--- src/rtl/spi_bus_switch_pkg.sv ---
// Shared types and constants for the SPI pad arbiter: FSM encoding, pad idle
// levels and width helpers for counters and owner indices.
package spi_bus_switch_pkg;

  typedef enum logic [1:0] {
    ST_OWN       = 2'd0,
    ST_WAIT_IDLE = 2'd1,
    ST_GUARD     = 2'd2
  } state_t;

  localparam logic CS_IDLE   = 1'b1;
  localparam logic MOSI_IDLE = 1'b1;

  // Bits needed to hold the value max_val itself (saturation point).
  function automatic int cnt_width(input int max_val);
    return (max_val < 1) ? 1 : $clog2(max_val + 1);
  endfunction

  function automatic int idx_width(input int n);
    return (n < 2) ? 1 : $clog2(n);
  endfunction

endpackage

--- src/rtl/spi_bus_switch_cnt.sv ---
// Saturating up-counter with synchronous clear; tc flags the enabled cycle
// that carries the count onto MAX.
module spi_bus_switch_cnt
  import spi_bus_switch_pkg::*;
#(
  parameter int MAX = 4,
  parameter int W   = cnt_width(MAX)
) (
  input  logic clk,
  input  logic rst,
  input  logic clr,
  input  logic en,
  output logic tc
);

  localparam logic [W-1:0] MAX_V  = W'(MAX);
  localparam logic [W-1:0] LAST_V = W'(MAX - 1);

  logic [W-1:0] count;

  always_ff @(posedge clk or posedge rst) begin
    if (rst) begin
      count <= '0;
    end else if (clr) begin
      count <= '0;
    end else if (en && (count != MAX_V)) begin
      count <= count + W'(1);
    end
  end

  assign tc = en && !clr && (count == LAST_V);

endmodule

--- src/rtl/spi_bus_switch.sv ---
// N-master SPI pad arbiter: hands the SD-card pads to a new master only once
// the current owner is idle (or timed out), with a forced-deselect guard gap.
module spi_bus_switch
  import spi_bus_switch_pkg::*;
#(
  parameter int N_MASTERS      = 2,
  parameter int SEL_W          = $clog2(N_MASTERS),
  parameter int RESET_OWNER    = 0,
  parameter int IDLE_CYCLES    = 4,
  parameter int GUARD_CYCLES   = 16,
  parameter int TIMEOUT_CYCLES = 1024,
  parameter bit CPOL           = 1'b0
) (
  input  logic                 clk,
  input  logic                 rst,
  input  logic [SEL_W-1:0]     sel_req,
  input  logic                 sel_valid,
  output logic                 busy_o,
  output logic                 switch_done_o,
  output logic                 sel_err_o,
  output logic                 timeout_o,
  output logic [SEL_W-1:0]     owner_o,
  input  logic [N_MASTERS-1:0] cs_i,
  input  logic [N_MASTERS-1:0] sclk_i,
  input  logic [N_MASTERS-1:0] mosi_i,
  output logic [N_MASTERS-1:0] miso_o,
  output logic                 cs_o,
  output logic                 sclk_o,
  output logic                 mosi_o,
  input  logic                 miso_i
);

  localparam logic [SEL_W:0] N_V    = (SEL_W + 1)'(N_MASTERS);
  localparam int             TO_MAX = (TIMEOUT_CYCLES == 0) ? 1 : TIMEOUT_CYCLES;
  localparam bit             TO_EN  = (TIMEOUT_CYCLES != 0);

  state_t           state, state_next;
  logic [SEL_W-1:0] owner_q, pending_q;
  logic             own_cs, own_sclk, own_mosi;
  logic             req_take, req_bad, req_same, req_switch;
  logic             idle_tc, guard_tc, to_tc, to_hit, guard_last;
  logic             pad_cs_d, pad_sclk_d, pad_mosi_d;

  assign own_cs   = cs_i[owner_q];
  assign own_sclk = sclk_i[owner_q];
  assign own_mosi = mosi_i[owner_q];

  // Handshake: sel_valid is taken on any cycle busy_o is low (state OWN);
  // while busy_o is high the strobe is dropped, there is no queueing.
  assign req_take   = sel_valid && (state == ST_OWN);
  assign req_bad    = req_take && ({1'b0, sel_req} >= N_V);
  assign req_same   = req_take && !req_bad && (sel_req == owner_q);
  assign req_switch = req_take && !req_bad && !req_same;

  spi_bus_switch_cnt #(.MAX(IDLE_CYCLES)) u_idle_cnt (
    .clk (clk),
    .rst (rst),
    .clr ((state != ST_WAIT_IDLE) || !own_cs),
    .en  (1'b1),
    .tc  (idle_tc)
  );

  spi_bus_switch_cnt #(.MAX(GUARD_CYCLES)) u_guard_cnt (
    .clk (clk),
    .rst (rst),
    .clr (state != ST_GUARD),
    .en  (1'b1),
    .tc  (guard_tc)
  );

  spi_bus_switch_cnt #(.MAX(TO_MAX)) u_timeout_cnt (
    .clk (clk),
    .rst (rst),
    .clr (state != ST_WAIT_IDLE),
    .en  (TO_EN),
    .tc  (to_tc)
  );

  assign to_hit     = TO_EN && to_tc;
  assign guard_last = (state == ST_GUARD) && guard_tc;

  always_ff @(posedge clk or posedge rst) begin
    if (rst) begin
      state <= ST_OWN;
    end else begin
      state <= state_next;
    end
  end

  always_comb begin
    state_next = state;
    case (state)
      ST_OWN:       if (req_switch) state_next = ST_WAIT_IDLE;
      ST_WAIT_IDLE: if (idle_tc || to_hit) state_next = ST_GUARD;
      ST_GUARD:     if (guard_tc) state_next = ST_OWN;
      default:      state_next = ST_OWN;
    endcase
  end

  // The old owner keeps the pads through WAIT_IDLE; only GUARD forces idle.
  always_comb begin
    busy_o     = (state != ST_OWN);
    miso_o     = '1;
    pad_cs_d   = CS_IDLE;
    pad_sclk_d = CPOL;
    pad_mosi_d = MOSI_IDLE;
    if (state == ST_OWN) begin
      miso_o[owner_q] = miso_i;
    end
    if (state != ST_GUARD) begin
      pad_cs_d   = own_cs;
      pad_sclk_d = own_sclk;
      pad_mosi_d = own_mosi;
    end
  end

  always_ff @(posedge clk or posedge rst) begin
    if (rst) begin
      owner_q       <= SEL_W'(RESET_OWNER);
      pending_q     <= SEL_W'(RESET_OWNER);
      cs_o          <= CS_IDLE;
      sclk_o        <= CPOL;
      mosi_o        <= MOSI_IDLE;
      switch_done_o <= 1'b0;
      sel_err_o     <= 1'b0;
      timeout_o     <= 1'b0;
    end else begin
      cs_o          <= pad_cs_d;
      sclk_o        <= pad_sclk_d;
      mosi_o        <= pad_mosi_d;
      sel_err_o     <= req_bad;
      switch_done_o <= req_same || guard_last;
      if (req_switch) begin
        pending_q <= sel_req;
        timeout_o <= 1'b0;
      end else if ((state == ST_WAIT_IDLE) && to_hit && !idle_tc) begin
        timeout_o <= 1'b1;
      end
      if (guard_last) begin
        owner_q <= pending_q;
      end
    end
  end

  assign owner_o = owner_q;

endmodule

--- config.mk ---
export PLATFORM = asap7
export DESIGN_NAME = spi_bus_switch
export DESIGN_NICKNAME = d
export VERILOG_FILES = /design/src/rtl/spi_bus_switch_pkg.sv /design/src/rtl/spi_bus_switch_cnt.sv /design/src/rtl/spi_bus_switch.sv
export SDC_FILE = /design/constraint.sdc
export NUM_CORES = 1
export LEC_CHECK = 0
export ABC_CLOCK_PERIOD_IN_PS = 710
export BUFFER_PORTS_ARGS = -buffer_cell BUFx2_ASAP7_75t_R
export CAP_MARGIN = 30
export CELL_PAD_IN_SITES_DETAIL_PLACEMENT = 1
export CELL_PAD_IN_SITES_GLOBAL_PLACEMENT = 1
export CORE_UTILIZATION = 34
export CORNER = WC
export CTS_BUF_LIST = BUFx4_ASAP7_75t_R
export DETAILED_ROUTE_END_ITERATION = 8
export PLACE_DENSITY_LB_ADDON = 0.1
export SETUP_SLACK_MARGIN = 10.0
export SYNTH_ARGS = -nofsm -noshare
export SYNTH_HDL_FRONTEND = slang
export SYNTH_SLANG_ARGS = --single-unit
--- constraint.sdc ---
# times in ps, capacitances in fF
create_clock -name clk -period 710 [get_ports clk]
set_input_delay 71 -clock clk [delete_from_list [all_inputs] [get_ports clk]]
set_output_delay 71 -clock clk [all_outputs]
set_load 1 [all_outputs]
==> Yosys cells after proc, flatten, opt, wreduce, memory -nomap -nowiden <==
Cells that the tools add are included.
{ "op_classes": {"n_addsub": 3, "mul": 0, "div": 0, "order_cmp": 2, "eq_ne": 14, "shifts": 0, "muxes": 24, "bitwise": 2, "n_reduce_logical": 26} }
{ "op_table": {"columns": ["op", "n"], "rows": [
  ["$mux W11", 2],
  ["$mux W1", 12],
  ["$add A11 B1 Y11 const B", 1],
  ["$eq A11 B10 Y1 const B", 1],
  ["$ne A11 B11 Y1 const B", 1],
  ["$logic_and A1 B1 Y1", 10],
  ["$mux W5", 2],
  ["$reduce_bool A2 Y1", 5],
  ["$mux W2", 4],
  ["$ne A2 B2 Y1 const B", 4],
  ["$logic_not A1 Y1", 6],
  ["$mux W3", 2],
  ["$pmux W2 S3", 1],
  ["$add A5 B1 Y5 const B", 1],
  ["$eq A5 B4 Y1 const B", 1],
  ["$ne A5 B5 Y1 const B", 1],
  ["$add A3 B1 Y3 const B", 1],
  ["$eq A3 B2 Y1 const B", 1],
  ["$logic_or A1 B1 Y1", 3],
  ["$ne A3 B3 Y1 const B", 1],
  ["$reduce_and A3 Y1", 1],
  ["$eq A2 B1 Y1 const B", 1],
  ["$eq A2 B2 Y1 const B", 1],
  ["$logic_not A2 Y1", 1],
  ["7 further kinds", 7]
]} }
{ "word_totals": {"reg_bits": 28, "latchBits": 0, "mem_bits_rw": 0, "romBits": 0, "input_bits": 11, "elab_cells": 82, "n_memories": 0} }

==> Longest topological paths before layout <==
Gate-level depths: netlist of the first run.
{ "logic_depth": {"word_depth": 10, "mapped_depth": 5, "mapped_depth_nobuf": 5} }

==> Hierarchy <==
A second synthesis of the first run with hierarchy kept.
{ "unflattened": {"hier_cells": 168, "hier_area_um2": 23.590} }
{ "modules_own_cells": {"columns": ["module", "instances", "cells_per_inst", "area_per_inst_um2"], "rows": [
  ["spi_bus_switch_cnt (u_timeout_cnt)", 1, 56, 8.646],
  ["spi_bus_switch", 1, 61, 7.917],
  ["spi_bus_switch_cnt (u_guard_cnt)", 1, 33, 4.534],
  ["spi_bus_switch_cnt (u_idle_cnt)", 1, 18, 2.493]
]} }

==> Worst setup path after synthesis of the first run <==
Ideal clock, no wire load.
{ "synth_path": {"path_kind": "reg-to-reg", "startpoint": "register u_timeout_cnt.count[0]", "endpoint": "register u_timeout_cnt.count[10]", "setup_time_ps": 33.3, "t_arrival_ps": 407.3, "setup_slack_ps": 269.4, "path_stages_with_launch": 6, "n_path_buf": 0, "period_less_slack_ps": 440.6, "cell_sequence": "DFFASRHQNx1 -> OR5x2 -> OR4x2 -> OR3x1 -> XNOR2x1 -> AND2x4"} }
{ "synth_via": {"elab_chain_cells": 3, "word_cells_on_any_way": 5, "cone_classes": "add/sub: 1; eq/ne: 1; mux: 2; reduce/logical: 1"} }
{ "synth_rtl": {"columns": ["item", "line_no", "rtl"], "rows": [
  ["from (decl)", "spi_bus_switch_cnt.sv:19", "logic [W-1:0] count;"],
  ["from (signal assigned)", "spi_bus_switch_cnt.sv:27", "count <= count + W'(1);"],
  ["$add A11 B1 Y11", "spi_bus_switch_cnt.sv:27", null],
  ["$mux W11", "spi_bus_switch_cnt.sv:26", "end else if (en && (count != MAX_V)) begin"],
  ["$mux W11", "spi_bus_switch_cnt.sv:24", "end else if (clr) begin"]
]} }
Several ways; a longest one is shown, not always the timed one. The select of a mux whose other input is x is not followed.
A chain may end at the register's enable or synchronous reset.

==> Worst setup path after layout of the first run <==
{ "layout_path": {"startpoint": "register u_timeout_cnt.count[1]", "endpoint": "register u_timeout_cnt.count[10]"} }
The elaborated chain is that of the path after synthesis.

==> results of run 1 <==
[Yosys cell counts, drive strengths merged]
master     instances  share of area
AND2              11          0.050
AND3              15          0.065
AND4               3          0.015
AND5               1         0.0057
AO21               5          0.022
AO221              1         0.0072
AO32               1         0.0057
AOI21              1         0.0057
AOI22              1         0.0072
BUF                5          0.018
DFFASRHQN         28           0.52
INV               15          0.032
NAND2             11          0.047
NOR2               5          0.022
OA21               5          0.025
OA211              2          0.011
OAI21              3          0.017
OR2                4          0.019
OR3                8          0.034
OR4                2          0.011
OR5                1         0.0065
TIEHI              1         0.0022
TIELO              1         0.0022
XNOR2              2          0.016
XOR2               4          0.032
[logic make-up after synthesis]
kind of cell	Yosys count	synth area share
other cells	2	0.00430
simple gates	61	0.275
compound gates	19	0.101
xor+xnor	6	0.0480
flops	28	0.522
buf+inv	20	0.0502
[how the worst max path moves through the flow]
stage | from | endpoint | slack, ps | cells past startpoint
finish | u_timeout_cnt.count[1]$_DFFE_PP0P_ | u_timeout_cnt.count[10]$_DFFE_PP0P_ | 246 | 5
CTS | u_timeout_cnt.count[0]$_DFFE_PP0P_ | u_timeout_cnt.count[10]$_DFFE_PP0P_ | 247 | 5
global placement | u_timeout_cnt.count[0]$_DFFE_PP0P_ | u_timeout_cnt.count[10]$_DFFE_PP0P_ | 258 | 5
global route | u_timeout_cnt.count[0]$_DFFE_PP0P_ | u_timeout_cnt.count[10]$_DFFE_PP0P_ | 238 | 5
floorplan | u_timeout_cnt.count[0]$_DFFE_PP0P_ | u_timeout_cnt.count[10]$_DFFE_PP0P_ | 269 | 5
detailed placement | u_timeout_cnt.count[0]$_DFFE_PP0P_ | u_timeout_cnt.count[10]$_DFFE_PP0P_ | 250 | 5
[state kept, by name (all words and copies together) (netlist names)]
register	cells
cs_o	1
mosi_o	1
owner_o	1
pending_q	1
sclk_o	1
state	2
switch_done_o	1
timeout_o	1
u_guard_cnt.count	5
u_idle_cnt.count	3
u_timeout_cnt.count	11
[final cells by class]
cell class,instances,area (um^2),area share
flip-flops and latches,28,10.6,0.432
inverters,15,0.671,0.0273
clock buffers,3,0.306,0.0125
multi-input cells,86,8.62,0.351
clock inverters,1,0.0583,0.00238
tie cells,29,1.27,0.0517
well taps,56,1.63,0.0665
repair buffers,19,1.39,0.0564
[per-stage QoR]
step                power (W)  setup slack [ps]  instance area [um^2]  instances  utilization
floorplan           0.0000634               269                  21.5        163            -
global placement    0.0000689               258                  24.2        233        0.417
detailed placement  0.0000694               250                  24.2        233        0.417
CTS                 0.0000864               247                  24.6        237        0.424
global route        0.0000895               238                  24.6        237        0.424
finish              0.0000856               246                  24.6        237        0.424
[power by group through the flow]
stage	Combinational [W]	Sequential [W]	Clock, W
after floorplan	0.0000257	0.0000377	0
after global placement	0.0000294	0.0000395	0
after detailed placement	0.0000295	0.0000399	0
after CTS	0.0000297	0.0000390	0.0000176
after global routing	0.0000315	0.0000395	0.0000185
final	0.0000293	0.0000390	0.0000172
[worst register-to-register path, stage delays in order, from the launching register on]
cell and delay, ps:
DFFASRHQNx1 125, OR5x2 108, OR4x2 90, OR3x1 60, XNOR2x1 25, AND2x4 31
[routing by layer]
metal,GRT usage,wire length [um],up-vias
M7,0,0,-
M6,0,0,0
M5,0.0207,15,0
M4,0.0160,15,17
M3,0.103,191,39
M2,0.109,152,758
M1,-,-,510
==> summary.md, run 1 <==
| Metric | Value |
|---|---|
| Status | `finished, final reports clean` |
| Die Span X | `9.73 um` |
| ANT cells | `0` |
| Clock transition at path regs | `44 ps` |
| Internal power | `0.0000533 W` |
| Crit-path slowest cell | `DFFASRHQNx1` |
| Post-DR wirelength/cell | `1.58 um` |
| Fill count | `379` |
| Cell Rows | `28` |
| WP buf/inv | `0` |
| Seq/Total Area, Yosys | `0.522` |
| Worst Hold Endpoint | `mosi_o$_DFF_PP1_` |
| Final Skew | `4.86 ps` |
| Slowest stage delay, CP | `125 ps` |
| DRC viols | `0` |
| Syn Area/Cell | `0.150 um^2` |
| CTS tree | `built` |
| Post-CTS setup buffers | `0` |
| Final Max Slew Viols | `0` |
| Max Root-Sink Buffers | `2` |
| Leakage power | `229 nW` |
| DIE AREA | `94.8 um^2` |
| Setup_tns | `0 ps` |
| Clock period minus worst slack | `464 ps` |
| H-tree depth | `1` |
| Cell count of the worst hold path | `2` |
| Final nets | `193` |
| Power Dens Cells | `3480 nW/um^2` |
| Worst min path class | `input port to register` |
| R2R depth | `5` |
| Mapped Cells | `136` |
| Logic gate share of total power | `0.343` |
| Capturing element type of the critical path | `register` |
| Tightest Pin Transition | `196 ps` |
| Starting utilization of the core area | `0.351` |
| Die height | `9.73 um` |
| Drt pass-1 iters | `3` |
| Clk sinks | `28` |
| Worst Path Required | `763 ps` |
| Synthesized flop and latch total | `28` |
| CP Launch Type | `register` |
| Max Cap Violations | `0` |
| Grt total ovfl | `0` |
| Final Cycle Share | `0.654` |
| Setup violations, final | `0` |
| CP Max Fanout | `6` |
| Hold buffer count at CTS | `0` |
| CTS buffer count | `3` |
| Critical path type | `register to register` |
| DRT Wirelength | `375 um` |
| YS warnings | `1` |
| Fin. Hold Viols | `0` |
| Peak VDD IR | `1.01 mV` |
| Vias in the first global route | `1398` |
| Vias per inst | `5.59` |
| Worst path cell trace | `OR5x2, OR4x2, OR3x1, XNOR2x1, AND2x4` |
| Core Area | `58.0 um^2` |
| Post-Syn Area | `20.3 um^2` |
| Final hold slack | `19.7 ps` |
| Via Count | `1324` |
| Share of layout cells above drive strength 1 | `0.293` |
| Cts repair resizes | `0` |
| Area growth syn-to-layout | `20.7%` |
| Psw | `0.0000320 W` |
| Global-route wire length before repair | `636 um` |
| Routed Antenna Nets | `0` |
| Gp weighted congestion | `0.504` |
| Max Fclk | `2150 MHz` |
| Count of different cell masters after synthesis | `29` |
| Root Driver | `BUFx4` |
| Boundary Pins | `21` |
| RSZ-0062 raised after global routing | `false` |
| Initial drt markers | `37` |
| Clock power frac | `0.202` |
| Worst reg2reg path endpoint | `u_timeout_cnt.count[10]$_DFFE_PP0P_` |
| Setup slack, reg-to-reg | `246 ps` |
| Gr usage total | `0.0512` |
| Most frequent cells in the layout | `DFFASRHQNx1, TIEHIx1, BUFx2` |
| Port Buf Inserts | `19` |
| Largest net degree at the start of global routing | `29` |
| Rel. slew slack | `0.388` |
| Crit path arrival time | `517 ps` |
| R2r startpoint | `u_timeout_cnt.count[1]$_DFFE_PP0P_` |
| CP top delay family | `simple AND/OR/NAND/NOR gates` |
| Hpwl dp | `286 um` |
| Worst skew pair latency | `79 ps` |
| Part of the power in registers | `0.456` |
| Switching share of power | `0.374` |
| Worst Hold Launch | `mosi_i[1]` |
No activity file was read; power rests on OpenSTA's default activity.
==> run 2: changes to the inputs <==
Settings changed: ABC_CLOCK_PERIOD_IN_PS 710 to 460.
Clock period 710 ps to 460 ps, I/O delays scaled along.
==> run 2 against run 1 <==
Clock skew rose by 1.0 ps. Register-to-register slack worse by 210 ps. Setup slack lost 210 ps. Largest cell class unchanged. Highest routed layer unchanged.
==> summary.md, run 2 (synthesis gave the netlist of run 1 again) <==
| Metric | Value |
|---|---|
| Status | `finished, final reports clean (unchanged)` |
| CP Max Fanout | `6 (unchanged)` |
| Die height | `9.73 um (unchanged)` |
| Worst Path Required | `516 ps (was 763 ps)` |
| Clock period minus worst slack | `424 ps (was 464 ps)` |
| Initial drt markers | `28 (was 37)` |
| Capturing element type of the critical path | `register (unchanged)` |
| Final Skew | `5.90 ps (was 4.86 ps)` |
| Clk sinks | `28 (unchanged)` |
| Setup slack, reg-to-reg | `36 ps (was 246 ps)` |
| Tightest Pin Transition | `194 ps (was 196 ps)` |
| Most frequent cells in the layout | `DFFASRHQNx1, TIEHIx1, BUFx2 (unchanged)` |
| Largest net degree at the start of global routing | `29 (unchanged)` |
| Max reg flops | `11 (unchanged)` |
| Final Non-Filler Cells | `245 (was 237)` |
| Post-Place Cells | `239 (was 233)` |
| Vias per inst | `5.66 (was 5.59)` |
| CTS buffer count | `3 (unchanged)` |
| Root Driver | `BUFx4 (unchanged)` |
| Share of layout cells above drive strength 1 | `0.323 (was 0.293)` |
| RSZ-0062 raised after global routing | `false (unchanged)` |
| Leakage power | `241 nW (was 229 nW)` |
| M3 WL | `192 um (was 191 um)` |
| Drt pass-1 iters | `2 (was 3)` |
| Max Root-Sink Buffers | `2 (unchanged)` |
| Worst skew pair latency | `79 ps (about the same)` |
| DRC viols | `0 (unchanged)` |
| Final core occ | `0.434 (was 0.424)` |
| Critical path type | `register to register (unchanged)` |
| CP Launch Type | `register (unchanged)` |
| Routed Antenna Nets | `0 (unchanged)` |
| Grt total ovfl | `0 (unchanged)` |
| DRT Wirelength | `390 um (was 375 um)` |
| Max Fclk | `2360 MHz (was 2150 MHz)` |
| Placed inst area | `24.6 um^2 (was 24.2 um^2)` |
| Die Span X | `9.73 um (unchanged)` |
| Rel. slew slack | `0.395 (was 0.388)` |
| Global-route wire length before repair | `630 um (was 636 um)` |
| Crit path arrival time | `480 ps (was 517 ps)` |
| Via Count | `1387 (was 1324)` |
| CTS tree | `built (unchanged)` |
| Final Cycle Share | `0.921 (was 0.654)` |
| WL M4 | `17 um (was 15 um)` |
| R2r startpoint | `u_timeout_cnt.count[4]$_DFFE_PP0P_ (was u_timeout_cnt.count[1]$_DFFE_PP0P_)` |
| Max Cap Violations | `0 (unchanged)` |
| Peak VDD IR | `1.29 mV (was 1.01 mV)` |
| Crit path launch | `u_timeout_cnt.count[4]$_DFFE_PP0P_ (was u_timeout_cnt.count[1]$_DFFE_PP0P_)` |
| H-tree depth | `1 (unchanged)` |
| Vias in the first global route | `1341 (was 1398)` |
| ANT cells | `0 (unchanged)` |
| Core Area | `58.0 um^2 (unchanged)` |
| Starting utilization of the core area | `0.351 (unchanged)` |
| Power Dens Cells | `5330 nW/um^2 (was 3480 nW/um^2)` |
| Area growth syn-to-layout | `23.7% (was 20.7%)` |
| Fin. Hold Viols | `0 (unchanged)` |
| Post-DR wirelength/cell | `1.59 um (was 1.58 um)` |
| Setup violations, final | `0 (unchanged)` |
| Final Max Slew Viols | `0 (unchanged)` |
| Cts repair resizes | `0 (unchanged)` |
| DIE AREA | `94.8 um^2 (unchanged)` |
| Clock transition at path regs | `46 ps (was 44 ps)` |
| Boundary Pins | `21 (unchanged)` |
| Largest Register | `u_timeout_cnt.count (unchanged)` |
| Cell Rows | `28 (unchanged)` |
| Gr usage total | `0.0516 (was 0.0512)` |
| Final instance area | `25.2 um^2 (was 24.6 um^2)` |
| Port Buf Inserts | `19 (unchanged)` |
| Setup_tns | `0 ps (unchanged)` |
| Top Registers | `u_timeout_cnt.count: 11 flops, u_guard_cnt.count: 5 flops, u_idle_cnt.count: 3 flops (unchanged)` |
| Gp weighted congestion | `0.496 (was 0.504)` |
| Worst min path class | `input port to asynchronous set/reset pin (was input port to register)` |
| Fill count | `374 (was 379)` |
| M2 WL | `164 um (was 152 um)` |
| Hpwl dp | `298 um (was 286 um)` |
| Final nets | `201 (was 193)` |
-- run 2: cell count changes in the layout (fill, tap and decap cells not counted) --
cell   before  now
INVx3       0    1
BUFx2      19   27
INVx2       2    1
-- run 2: final timing paths --
check,end,cells after the start
worst min-delay path,u_guard_cnt.count[0]$_DFFE_PP0P_,2
min in group clk,sclk_o$_DFF_PP0_,3
worst max register to register,u_timeout_cnt.count[10]$_DFFE_PP0P_,5
worst min register to register,timeout_o$_DFFE_PP0P_,1
max in group asynchronous,cs_o$_DFF_PP1_,2
worst max-delay path,u_timeout_cnt.count[10]$_DFFE_PP0P_,5
-- run 2: layout make-up --
type / instances / area, um^2 / share of cell area
timing repair buffer: 27 / 1.97 / 0.0783
inverter: 15 / 0.671 / 0.0267
tap: 56 / 1.63 / 0.0649
multi-input combinational: 86 / 8.62 / 0.343
clock inverter: 1 / 0.0729 / 0.00290
sequential: 28 / 10.6 / 0.422
clock buffer: 3 / 0.306 / 0.0122
tie: 29 / 1.27 / 0.0504
-- run 2: report_power, final --
| part | internal (W) | switching (W) |
|---|---|---|
| clock network | 0.0000100 | 0.0000170 |
| logic | 0.0000235 | 0.0000246 |
| registers | 0.0000501 | 0.00000844 |
-- run 2: metal layers --
metal | global-route usage | share of wire
M2 | 0.117 | 0.42
M7 | 0 | 0
M5 | 0.0202 | 0.038
M6 | 0 | 0
M4 | 0.0135 | 0.044
M3 | 0.101 | 0.49
-- run 2: critical path, stage by stage (launching register included) --
cell and delay, ps:
DFFASRHQNx1 110, OR5x2 88, OR4x2 88, OR3x1 60, XNOR2x1 24, AND2x4 31
-- run 2: repair_timing --
| item | in CTS | in global routing |
|---|---|---|
| hold buffers | 2 | 0 |
| setup buffers | 0 | 0 |
| hold endpoints to repair | 2 | 0 |
-- run 2: per-stage QoR --
step                power [W]  hold slack, ps  worst slack (ps)
CTS                  0.000135            6.67              36.7
global route         0.000140            7.82              29.6
detailed placement   0.000108            86.9              39.9
finish               0.000134            4.24              36.1
global placement     0.000107            87.3              47.4
floorplan           0.0000977            60.8              19.4
